$ cat src/rtl/perf_pkg.sv
// Shared definitions for the performance counter bank: run-control state
// encoding and the default geometry reused by the HEX display wiring.
package perf_pkg;

  typedef enum logic [1:0] {
    S_IDLE    = 2'd0,
    S_RUNNING = 2'd1,
    S_HALTED  = 2'd2
  } run_state_e;

  localparam int DEF_NUM_CH = 4;
  localparam int DEF_CNT_W  = 16;

endpackage : perf_pkg

$ cat src/rtl/perf_channel.sv
// One performance counter channel: live counter, sticky overflow flag and the
// shadow register that is loaded atomically with its siblings on a snapshot.
module perf_channel
  import perf_pkg::*;
#(
  parameter int CNT_W    = DEF_CNT_W,
  parameter bit SATURATE = 1'b0
) (
  input  logic             clock,
  input  logic             resetn,
  input  logic             clear,
  input  logic             inc,
  input  logic             snap,
  output logic             overflow,
  output logic [CNT_W-1:0] shadow
);

  logic [CNT_W-1:0] cnt_q, cnt_d;
  logic [CNT_W-1:0] shadow_q, shadow_d;
  logic             ovf_q, ovf_d;

  // NOTE: every always_comb output gets its hold value first, so no path
  // through the block leaves it unassigned and no latch is inferred.
  always_comb begin
    cnt_d = cnt_q;
    ovf_d = ovf_q;
    if (clear) begin
      cnt_d = '0;
      ovf_d = 1'b0;
    end else if (inc) begin
      if (&cnt_q) begin
        ovf_d = 1'b1;
        cnt_d = SATURATE ? cnt_q : '0;
      end else begin
        cnt_d = cnt_q + 1'b1;
      end
    end
  end

  // A snapshot taken on the clearing edge keeps the pre-clear value.
  always_comb begin
    shadow_d = shadow_q;
    if (snap) begin
      shadow_d = cnt_q;
    end else if (clear) begin
      shadow_d = '0;
    end
  end

  // NOTE: state registers use non-blocking assignments so every flop samples
  // the pre-edge values; the shadow is reset like any other register.
  always_ff @(posedge clock or negedge resetn) begin
    if (!resetn) begin
      cnt_q    <= '0;
      ovf_q    <= 1'b0;
      shadow_q <= '0;
    end else begin
      cnt_q    <= cnt_d;
      ovf_q    <= ovf_d;
      shadow_q <= shadow_d;
    end
  end

  assign overflow = ovf_q;
  assign shadow   = shadow_q;

endmodule : perf_channel

$ cat src/rtl/perf_counter_bank.sv
// Multi-channel performance counter bank: channel 0 counts cycles, the rest
// count event strobes, under an IDLE/RUNNING/HALTED run-control FSM.
module perf_counter_bank
  import perf_pkg::*;
#(
  parameter  int NUM_CH   = DEF_NUM_CH,
  parameter  int CNT_W    = DEF_CNT_W,
  parameter  int SATURATE = 0,
  localparam int SEL_W    = $clog2(NUM_CH)
) (
  input  logic              clock,
  input  logic              resetn,
  input  logic              start,
  input  logic              stop,
  input  logic              clear,
  input  logic [NUM_CH-1:0] events,
  input  logic              snap_req,
  output logic              snap_valid,
  input  logic [SEL_W-1:0]  rd_sel,
  output logic [CNT_W-1:0]  rd_data,
  output logic [NUM_CH-1:0] overflow,
  output logic              running
);

  run_state_e state_q, state_d;
  logic       snap_valid_q;
  logic       count_en;

  logic [NUM_CH-1:0] inc;
  logic [CNT_W-1:0]  shadow [NUM_CH];

  // Clear outranks everything; start with stop in IDLE only starts.
  always_comb begin
    state_d = state_q;
    if (clear) begin
      state_d = S_IDLE;
    end else begin
      unique case (state_q)
        S_IDLE:    if (start) state_d = S_RUNNING;
        S_RUNNING: if (stop)  state_d = S_HALTED;
        S_HALTED:  state_d = S_HALTED;
        default:   state_d = S_IDLE;
      endcase
    end
  end

  always_ff @(posedge clock or negedge resetn) begin
    if (!resetn) begin
      state_q      <= S_IDLE;
      snap_valid_q <= 1'b0;
    end else begin
      state_q      <= state_d;
      snap_valid_q <= snap_req;
    end
  end

  // The first cycle with stop high no longer counts, as the old !Stop gate did.
  assign count_en = (state_q == S_RUNNING) && !stop && !clear;

  // Channel 0 is the cycle counter, so its event strobe is unused.
  logic unused_evt0;
  assign unused_evt0 = events[0];

  always_comb begin
    inc    = events & {NUM_CH{count_en}};
    inc[0] = count_en;
  end

  for (genvar g = 0; g < NUM_CH; g++) begin : g_ch
    perf_channel #(
      .CNT_W    (CNT_W),
      .SATURATE (SATURATE != 0)
    ) u_ch (
      .clock    (clock),
      .resetn   (resetn),
      .clear    (clear),
      .inc      (inc[g]),
      .snap     (snap_req),
      .overflow (overflow[g]),
      .shadow   (shadow[g])
    );
  end

  // Select values that name no channel read as zero.
  always_comb begin
    rd_data = '0;
    for (int i = 0; i < NUM_CH; i++) begin
      if (rd_sel == SEL_W'(i)) rd_data = shadow[i];
    end
  end

  assign snap_valid = snap_valid_q;
  assign running    = (state_q == S_RUNNING);

endmodule : perf_counter_bank

$ cat config.mk
export PLATFORM = ihp-sg13g2
export DESIGN_NAME = perf_counter_bank
export DESIGN_NICKNAME = d
export VERILOG_FILES = /design/src/rtl/perf_pkg.sv /design/src/rtl/perf_channel.sv /design/src/rtl/perf_counter_bank.sv
export SDC_FILE = /design/constraint.sdc
export NUM_CORES = 1
export LEC_CHECK = 0
export BUFFER_PORTS_ARGS = -buffer_cell sg13g2_buf_2
export CAP_MARGIN = 20
export CORE_UTILIZATION = 45
export DETAILED_ROUTE_END_ITERATION = 8
export REMOVE_ABC_BUFFERS = 1
export SLEW_MARGIN = 20
export SYNTH_ARGS = -nofsm -noshare
export SYNTH_HDL_FRONTEND = slang
export SYNTH_HIERARCHICAL = 1
export SYNTH_SLANG_ARGS = --single-unit
$ cat constraint.sdc
create_clock -name clock -period 4 [get_ports clock]
set_clock_uncertainty 0.2 [all_clocks]
set_input_delay 0.2 -clock clock [delete_from_list [all_inputs] [get_ports clock]]
set_output_delay 0.2 -clock clock [all_outputs]
set_load 0.05 [all_outputs]
==> results of run 1 <==
[Yosys cell counts (all sizes together) (8+ instances only)]
library cell	number	area share, %
nand2	8	0.51
xnor2	48	6.1
nor3	17	1.4
nor2b	12	0.96
nand3	16	1.3
xor2	8	1.0
buf	28	2.8
mux2	8	1.3
dfrbpq	135	58
nor2	84	5.5
nand4	16	1.5
a22oi	64	6.1
nor4	19	1.8
mux4	16	5.4
inv	88	4.2
[state kept, by name, indices dropped and copies added, names as in the netlist]
register / count
g_ch.u_ch/shadow: 64
g_ch.u_ch/cnt_q: 64
g_ch.u_ch/overflow: 4
snap_valid: 1
state_q: 2
[cell type report]
type	instances	area [sq um]	area share [%]
Timing Repair Buffer	105	919.9	6.826
Inverter	88	479.0	3.555
Clock inverter	7	38.10	0.2828
Clock buffer	49	1504	11.16
Sequential cell	135	6613	49.08
Multi-Input combinational cell	332	3921	29.10
[through the flow]
stage	hold slack, ns	utilization (%)
final	0.1095	54.89
after global routing	0.1273	54.89
after CTS	0.1094	54.89
after detailed placement	0.1028	47.88
after global placement	0.09922	47.88
after floorplan	0.03223	-
[path summary, 6_finish.rpt]
kind | start | endpoint | slack [ns]
min | g_ch[1].u_ch/shadow[10] | g_ch[1].u_ch/shadow[10] | 0.11
min in group asynchronous | resetn | state_q[1] | 0.18
max | state_q[0] | g_ch[3].u_ch/cnt_q[12] | 1.79
max in group asynchronous | resetn | g_ch[2].u_ch/shadow[11] | 2.25
max reg2reg | state_q[0] | g_ch[3].u_ch/cnt_q[12] | 1.79
min reg2reg | g_ch[1].u_ch/shadow[10] | g_ch[1].u_ch/shadow[10] | 0.11
[metal layers]
metal	wire length, um	global-route usage, %	vias to the layer above
Metal5	0	0	-
Metal2	11050	19.84	2127
Metal3	7831	10.54	115
Metal4	783	0.3083	0
Metal1	-	-	2384
[layout by cell type (no fill, tap or decap), types with 8 or more instances in the layout]
cell type / Yosys / layout
mux2_1: 8 / 8
nand4_1: 16 / 16
nor3_1: 17 / 17
buf_1: 20 / 62
buf_8: 2 / 33
xor2_1: 8 / 8
nand3_1: 16 / 16
nor2b_1: 12 / 12
buf_2: 4 / 32
dfrbpq_1: 135 / 135
dlygate4sd3_1: 0 / 11
mux4_1: 16 / 16
inv_1: 88 / 95
nor2_1: 80 / 80
nor4_1: 19 / 19
buf_16: 2 / 16
xnor2_1: 48 / 48
nand2_1: 8 / 8
a22oi_1: 64 / 64
[power by group through the flow]
stage | clock network (W) | logic [W] | registers [W]
2_1_floorplan | 0 | 0.0000267 | 0.00185
3_3_place_gp | 0 | 0.0000834 | 0.00185
3_5_place_dp | 0 | 0.0000856 | 0.00185
4_1_cts | 0.00169 | 0.0000926 | 0.00183
5_1_grt | 0.00176 | 0.000100 | 0.00183
6_report | 0.00167 | 0.0000923 | 0.00184
[cell families (layout without fill, tap and decap cells)]
family	Yosys count	count (layout)	synth area share, %
AOI/OAI and AO/OA	70	70	6.736
xor gates and xnor gates	56	56	7.174
and+or+nand+nor	182	182	14.01
buffers and inverters	116	249	7.046
muxes	24	24	6.662
DFF	135	135	58.37
[tightest hold or removal path: cells and delay by family, from the launching register on]
kind / cells / cell delay, ns
flip-flops: 1 / 0.17
buffers and inverters: 1 / 0.03
AO/OA/AOI/OAI: 1 / 0.07
==> summary.md, run 1 <==
| Metric | Value |
|---|---|
| DRC errors left | 0 |
| Reg clk slew, reported paths | 0.03 ns |
| Mapped Area | 11330 sq um |
| Combinational power share | 2.6% |
| CTS tree | done |
| Crit-path most repeated cell | nor4_1 |
| Crit-path max FO | 8 |
| Failing checks | max-fanout violations |
| Endpoint class of the critical path | flop |
| Non-Filler Instances | 716 |
| Cells after synthesis | 583 |
| RSZ-0062 raised after global routing | false |
| Largest net degree at the start of global routing | 17 |
| Number of global-route vias before repair | 4725 |
| Net Sw Power | 0.0005419 W |
| Gr ovfl total | 0 |
| Hold path depth | 2 |
| Crit path kind | reg -> reg |
| Pleak | 781.0 nW |
| Initial antenna violation count | 0 |
| Yosys Warn Count | 7 |
| Power Density | 267.3 nW/um^2 |
| Fin area | 13480 sq um |
| Worst slew pin tran | 0.5899 ns |
| Worst-Skew Late Latency | 0.37 ns |
| Share of post-route cells with drive strength above 1 | 11.87% |
| Fmax | 452.0 MHz |
| Via count | 4626 |
| Area grow syn2layout | 18.91% |
| DR WL/cell | 27.46 um |
| Sequential share of power | 51.0% |
| Dpl hpwl | 14590 um |
| Die area | 37520 sq um |
| Clock share of power | 46.5% |
| Via/cell ratio | 6.461 |
| Post-CTS Setup Inserts | 0 |
| Initial Utilization | 46.16% |
| Final Hold Viols | 0 |
| Worst slew margin | 76.47% |
| CP Depth | 7 |
| Total GRT Usage | 7.419% |
| Internal Power | 0.003059 W |
| First-pass GRT wire length | 31770 um |
| Worst Hold Class | reg -> reg |
| Final Critical Period | 2.213 ns |
| VDD IR-drop max | 4582 uV |
| Syn avg cell area | 19.44 sq um |
| Max cap viols | 0 |
| DR iter-0 viols | 242 |
| Placed instance area | 11750 sq um |
| Net Sw Frac | 15.04% |
| Pins over their fanout limit | 1 |
| Die Ht | 193.7 um |
| Cells on worst reg2reg path | 7 |
| Setup slack after placement | 1.832 ns |
| Final cycle utilization of the critical path | 55.31% |
| Post-Route WL | 19660 um |
| #FFs+latches synth | 135 |
| Placed cells | 649 |
| Post-cts resize count | 0 |
| First-pass DRT Iterations | 5 |
| CP peak stage delay | 0.49 ns |
| Die Width | 193.7 um |
| N_taps | 0 |
| Netlist cell types | 25 |
| Total power | 0.003602 W |
| Critical path, cell by cell | nand2b_1 > nor4_1 > nand3_1 > buf_1 > nor4_1 > xnor2_1 > nor2_1 |
| # diodes | 0 |
| Final #Nets | 723 |
| Status | complete, but fails checks |
| Final TNS setup | 0 ns |
| Finish-stage setup viols | 0 |
| TritonCTS Sinks | 135 |
| CP Launch Type | flop |
| Clock buffer depth | 3 |
| CP Buf/Inv Count | 1 |
| Fill count | 1264 |
| Final ANT Viol Nets | 0 |
| Post-synthesis sequential area ratio | 58.37% |
| Post-CTS Hold Buffers | 11 |
| CP top delay family | simple AND/OR/NAND/NOR gates |
| CP arrival | 2.26 ns |
| Count of input and output buffers | 32 |
| Root buf cell | buf_8 |
| Total CTS buffers | 49 |
| Final WS setup | 1.788 ns |
| CP max stage cell | nor4_1 |
| Final slew viol count | 0 |
| Num ports | 34 |
| CP Data Required Time | 4.04 ns |
| H-tree levels | 5 |
| Routability cong. | 0.4783 |
| Main synth FF type | dfrbpq_1 |
| Core area | 24550 sq um |
| Row count | 41 |
(Power assumes the default switching activity.)
==> run 2: changes to the inputs <==
--- a/config.mk
+++ b/config.mk
@@ -9,6 +9,7 @@
 export CAP_MARGIN = 20
 export CORE_UTILIZATION = 45
 export DETAILED_ROUTE_END_ITERATION = 8
+export PLACE_DENSITY = 0.66
 export REMOVE_ABC_BUFFERS = 1
 export SLEW_MARGIN = 20
 export SYNTH_ARGS = -nofsm -noshare
==> constraint.sdc (replaced) <==
create_clock -name clock -period 2 [get_ports clock]
set_clock_uncertainty 0.2 [all_clocks]
set_input_delay 0.1 -clock clock [delete_from_list [all_inputs] [get_ports clock]]
set_output_delay 0.1 -clock clock [all_outputs]
set_load 0.05 [all_outputs]
==> run 2 against run 1 <==
Net effect: the run still ends with max-fanout violations unresolved; sequential share of layout area down 0.24 points; clock power up 100%; fmax up 22%; critical endpoint is now g_ch[1].u_ch/cnt_q[13]; die area unchanged; non-clock buffer count up 7; core utilization up 0.27 points; global-route usage about the same; largest cell class unchanged; via count up 1.8%; combinational power up 100%; sequential power up 99%; clock-buffer cell count unchanged; critical path depth up 1.
==> summary.md, run 2 (synthesized netlist as in run 1, its figures left out) <==
| Metric | Value |
|---|---|
| Pleak | 779.6 nW |
| Placed instance area | 11830 sq um |
| FF+latch area | 6613 sq um |
| Fin area | 13540 sq um |
| Max cap viols | 0 |
| Final Critical Period | 1.811 ns |
| Dpl hpwl | 14810 um |
| Total GRT Usage | 7.422% |
| Fill count | 1259 |
| VDD IR-drop max | 8147 uV |
| Gr ovfl total | 0 |
| Share of post-route cells with drive strength above 1 | 12.59% |
| Worst slew margin | 84.99% |
| Number of global-route vias before repair | 4730 |
| DR WL/cell | 27.51 um |
| Post-Route WL | 19890 um |
| Clock buffer depth | 3 |
| Area grow syn2layout | 19.50% |
| Internal Power | 0.006118 W |
| Net Sw Power | 0.001076 W |
| Root buf cell | buf_8 |
| CP arrival | 1.86 ns |
| Finish-stage setup viols | 0 |
| Most common cell after layout, fill and taps aside | dfrbpq_1 |
| Total CTS buffers | 49 |
| N_taps | 0 |
| Worst slew pin tran | 0.3763 ns |
| H-tree levels | 5 |
| CP Data Required Time | 2.04 ns |
| Via/cell ratio | 6.513 |
| Crit-path max FO | 6 |
| Non-Filler Instances | 723 |
| RSZ-0062 raised after global routing | true |
| DRC errors left | 0 |
| Initial Utilization | 46.16% |
| Reg clk slew, reported paths | 0.03 ns |
| Count of input and output buffers | 32 |
| Power Density | 531.3 nW/um^2 |
| Endpoint class of the critical path | flop |
| Crit path kind | reg -> reg |
| Pins over their fanout limit | 1 |
| Die Width | 193.7 um |
| Failing checks | max-fanout violations |
| Placed cells | 657 |
| DR iter-0 viols | 371 |
| Fmax | 552.3 MHz |
| Worst Hold Class | reg -> reg |
| Largest net degree at the start of global routing | 17 |
| First-pass GRT wire length | 31880 um |
| Final Hold Viols | 0 |
| Routability cong. | 0.4637 |
| Worst-Skew Late Latency | 0.37 ns |
| # diodes | 0 |
| Worst Hold Launch | g_ch[1].u_ch/shadow[0] |
| CP Launch Type | flop |
| Post-CTS Setup Inserts | 0 |
| Die area | 37520 sq um |
| Final slew viol count | 0 |
| Critical path launch point | state_q[0] |
| Initial antenna violation count | 0 |
| Status | complete, but fails checks |
| Combinational power share | 2.6% |
| Num ports | 34 |
| CTS tree | done |
| Final cycle utilization of the critical path | 90.53% |
| R2R Path Start | state_q[0] |
| Final WS setup | 0.1895 ns |
| Setup slack after placement | 0.1826 ns |
| Row count | 41 |
| Most frequent cells in the layout | dfrbpq_1, inv_1, nor2_1 |
| Final #Nets | 730 |
| TritonCTS Sinks | 135 |
| Sequential share of power | 51.0% |
| Clock share of power | 46.4% |
| Die Ht | 193.7 um |
| Core area | 24550 sq um |
| Net Sw Frac | 14.96% |
| First-pass DRT Iterations | 5 |
| Via count | 4709 |
| Area of the multi-input gates | 3932 sq um |
| Final ANT Viol Nets | 0 |
run 2: cell count changes in the layout (fill, tap and decap cells not counted):
cell,previous run,this run
buf_2,32,36
nor4_2,0,1
buf_1,62,65
buf_4,0,1
nor4_1,19,18
dlygate4sd3_1,11,10
run 2: cell type report:
type | count | area share, %
repair buffers | 112 | 7.208
inverters | 88 | 3.537
multi-input cells | 332 | 29.03
clock buffers | 49 | 11.11
clock inverters | 7 | 0.2814
flip-flops and latches | 135 | 48.83
run 2: per-stage QoR:
stage | utilization (%) | hold slack (ns) | TNS (ns) | total power (W)
after global routing | 55.17 | 0.1180 | -0.003939 | 0.007377
after CTS | 55.12 | 0.1103 | 0 | 0.007223
after floorplan | - | -0.06777 | 0 | 0.003755
after global placement | 48.17 | 0.08260 | 0 | 0.003866
final | 55.17 | 0.1120 | 0 | 0.007195
after detailed placement | 48.17 | 0.08848 | 0 | 0.003871
run 2: path summary, 6_finish.rpt:
path / end / slack (ns) / depth (start not counted)
setup reg to reg: g_ch[1].u_ch/cnt_q[13] / 0.19 / 8
min in group asynchronous: state_q[0] / 0.13 / 2
hold / removal: g_ch[1].u_ch/shadow[0] / 0.11 / 2
max in group asynchronous: g_ch[3].u_ch/cnt_q[0] / 0.83 / 5
setup / recovery: g_ch[1].u_ch/cnt_q[13] / 0.19 / 8
hold reg to reg: g_ch[1].u_ch/shadow[0] / 0.11 / 2
run 2: power by group through the flow:
stage,combinational [W],sequential (W),clock (W)
after floorplan,0.0000533,0.00370,0
after global routing,0.000201,0.00367,0.00351
after detailed placement,0.000172,0.00370,0
after CTS,0.000184,0.00367,0.00337
final,0.000185,0.00367,0.00334
after global placement,0.000167,0.00370,0
run 2: layer usage:
metal	vias to the layer above	track usage, %	routed length [um]
Metal1	2390	-	-
Metal2	2160	19.86	11100
Metal3	157	10.47	7727
Metal4	2	0.3794	1054
Metal5	-	0	6
run 2: critical path: stages, from the launching register on:
cell,delay [ns]
dfrbpq_1,0.21
nand2b_1,0.16
nor4_1,0.20
nand3_1,0.25
buf_1,0.18
buf_1,0.13
nor4_1,0.19
xnor2_1,0.13
nor2_1,0.05
run 2: repair_timing:
action / 4_1_cts / 5_1_grt
gates resized for setup: 0 / 1
endpoints found under the setup margin: 0 / 1
hold buffers: 10 / 0
endpoints found under the hold margin: 50 / 0
==> run 3: changes to the inputs <==
--- a/config.mk
+++ b/config.mk
@@ -7,9 +7,12 @@
 export LEC_CHECK = 0
 export BUFFER_PORTS_ARGS = -buffer_cell sg13g2_buf_2
 export CAP_MARGIN = 20
+export CELL_PAD_IN_SITES_DETAIL_PLACEMENT = 0
+export CELL_PAD_IN_SITES_GLOBAL_PLACEMENT = 1
 export CORE_UTILIZATION = 45
+export CTS_CLUSTER_SIZE = 6
 export DETAILED_ROUTE_END_ITERATION = 8
-export PLACE_DENSITY = 0.66
+export PLACE_DENSITY_LB_ADDON = 0.1
 export REMOVE_ABC_BUFFERS = 1
 export SLEW_MARGIN = 20
 export SYNTH_ARGS = -nofsm -noshare
==> run 3 against run 2 <==
Net effect: the flow still finishes with violations (max-fanout violations); wire length is 0.59% lower; fmax down 2.8%; worst hold slack lost 0.00087 ns; combinational power is essentially flat; via count fell by 4.0%; worst setup slack got worse by 0.052 ns; critical path type unchanged; largest cell class unchanged.
==> summary.md, run 3 (synthesized netlist as in run 1, its figures left out) <==
| Metric | Value |
|---|---|
| Root buf cell | buf_8 |
| Worst-Skew Late Latency | 0.37 ns |
| Failing checks | max-fanout violations |
| Dpl hpwl | 14900 um |
| Worst Hold Launch | g_ch[1].u_ch/shadow[14] |
| Largest net degree at the start of global routing | 17 |
| Power Density | 530.3 nW/um^2 |
| Non-Filler Instances | 726 |
| Total GRT Usage | 7.427% |
| H-tree levels | 5 |
| Worst Hold Class | reg -> reg |
| CP Data Required Time | 2.05 ns |
| Total power | 0.007193 W |
| DR WL/cell | 27.24 um |
| First-pass GRT wire length | 31590 um |
| Routability cong. | 0.4552 |
| Fmax | 536.8 MHz |
| Initial Utilization | 46.16% |
| Row count | 41 |
| Core area | 24550 sq um |
| Max cap viols | 0 |
| Initial antenna violation count | 0 |
| CTS tree | done |
| Reg clk slew, reported paths | 0.03 ns |
| Hold_ws | 0.1111 ns |
| Via count | 4519 |
| Die Width | 193.7 um |
| Final slew viol count | 0 |
| Final ANT Viol Nets | 0 |
| Endpoint class of the critical path | flop |
| Die Ht | 193.7 um |
| Final #Nets | 733 |
| Most frequent cells in the layout | dfrbpq_1, inv_1, nor2_1 |
| R2R Path Start | state_q[0] |
| Via/cell ratio | 6.225 |
| Area grow syn2layout | 19.69% |
| VDD IR-drop max | 6676 uV |
| Finish-stage setup viols | 0 |
| Worst slew margin | 85.57% |
| Num ports | 34 |
| Pins over their fanout limit | 1 |
| # diodes | 0 |
| Crit path kind | reg -> reg |
| CP Launch Type | flop |
| Placed cells | 658 |
| Die area | 37520 sq um |
| Combinational power share | 2.6% |
| TritonCTS Sinks | 135 |
| Share of post-route cells with drive strength above 1 | 12.26% |
| Count of input and output buffers | 32 |
| Cells on worst reg2reg path | 8 |
| RSZ-0062 raised after global routing | true |
| Status | complete, but fails checks |
| Post-CTS Setup Inserts | 0 |
| Number of global-route vias before repair | 4679 |
| Total CTS buffers | 49 |
| Sequential share of power | 51.0% |
| Most common cell after layout, fill and taps aside | dfrbpq_1 |
| Hold EP | g_ch[1].u_ch/shadow[14] |
| Pleak | 772.7 nW |
| Final cycle utilization of the critical path | 93.15% |
| R2r endpoint | g_ch[2].u_ch/cnt_q[4] |
| Net Sw Power | 0.001073 W |
| Gr ovfl total | 0 |
| Flop2flop setup slack | 0.14 ns |
| Net Sw Frac | 14.91% |
| Crit-path max FO | 5 |
| DRC errors left | 0 |
| First-pass DRT Iterations | 4 |
| Hold path depth | 2 |
| CP arrival | 1.91 ns |
| Post-Route WL | 19780 um |
| Clock share of power | 46.4% |
| Internal Power | 0.006120 W |
| Final Hold Viols | 0 |
| DR iter-0 viols | 259 |
| Worst slew pin tran | 0.3618 ns |
| N_taps | 0 |
| Core Util, Final | 55.25% |
| Clock buffer depth | 3 |
| Final Critical Period | 1.863 ns |
-- run 3: cell types whose count changed in the layout (fill, tap and decap cells not counted), sizes merged --
cell | before | now
buf | 151 | 152
dlygate4sd3 | 10 | 12
-- run 3: cell type report --
| class | count | area [sq um] |
|---|---|---|
| Fill cell | 1284 | 10980 |
| Sequential cell | 135 | 6613 |
| Multi-Input combinational cell | 332 | 3921 |
| Clock buffer | 49 | 1504 |
| Timing Repair Buffer | 115 | 1009 |
| Inverter | 88 | 479.0 |
| Clock inverter | 7 | 38.10 |
-- run 3: layer usage --
metal | routed length [um] | global-route usage, %
Metal2 | 10900 | 18.96
Metal3 | 8337 | 11.41
Metal4 | 538 | 0.1186
Metal5 | 0 | 0
-- run 3: what timing repair did --
item | CTS | global route
endpoints found under the hold margin | 57 | 0
endpoints found under the setup margin | 0 | 3
gates resized for setup | 0 | 0
hold buffers | 12 | 0
-- run 3: worst max path at each step --
| stage | startpoint | to | slack [ns] | depth (start not counted) |
|---|---|---|---|---|
| finish | state_q[0] | g_ch[2].u_ch/cnt_q[4] | 0.14 | 8 |
| global route | state_q[0] | g_ch[2].u_ch/cnt_q[4] | -0.03 | 8 |
| floorplan | state_q[0] | g_ch[1].u_ch/cnt_q[15] | 0.22 | 6 |
| CTS | state_q[0] | g_ch[2].u_ch/cnt_q[4] | 0.13 | 8 |
| global placement | state_q[0] | g_ch[3].u_ch/cnt_q[8] | 0.17 | 8 |
| detailed placement | state_q[0] | g_ch[3].u_ch/cnt_q[8] | 0.14 | 8 |
-- run 3: worst max-delay path, cell delays in order, from the launching register on --
cell and delay (ns):
dfrbpq_1 0.21, nand2b_1 0.14, nor4_1 0.21, dlygate4sd3_1 0.44, buf_1 0.09, nand4_1 0.18, nor2_1 0.11, xnor2_1 0.11
nor2_1 0.05
-- run 3: stage by stage --
step	setup slack (ns)	setup TNS (ns)	area (sq um)
detailed placement	0.1378	0	11830
global placement	0.1659	0	11830
finish	0.1370	0	13560
CTS	0.1276	0	13560
global route	-0.02969	-0.04992	13560
floorplan	0.2188	0	11010
-- run 3: power by group through the flow --
| stage | clock network [W] | registers, W | logic [W] |
|---|---|---|---|
| 5_1_grt | 0.00352 | 0.00367 | 0.000203 |
| 6_report | 0.00334 | 0.00367 | 0.000185 |
| 2_1_floorplan | 0 | 0.00370 | 0.0000533 |
| 4_1_cts | 0.00338 | 0.00367 | 0.000188 |
| 3_5_place_dp | 0 | 0.00370 | 0.000174 |
| 3_3_place_gp | 0 | 0.00370 | 0.000171 |
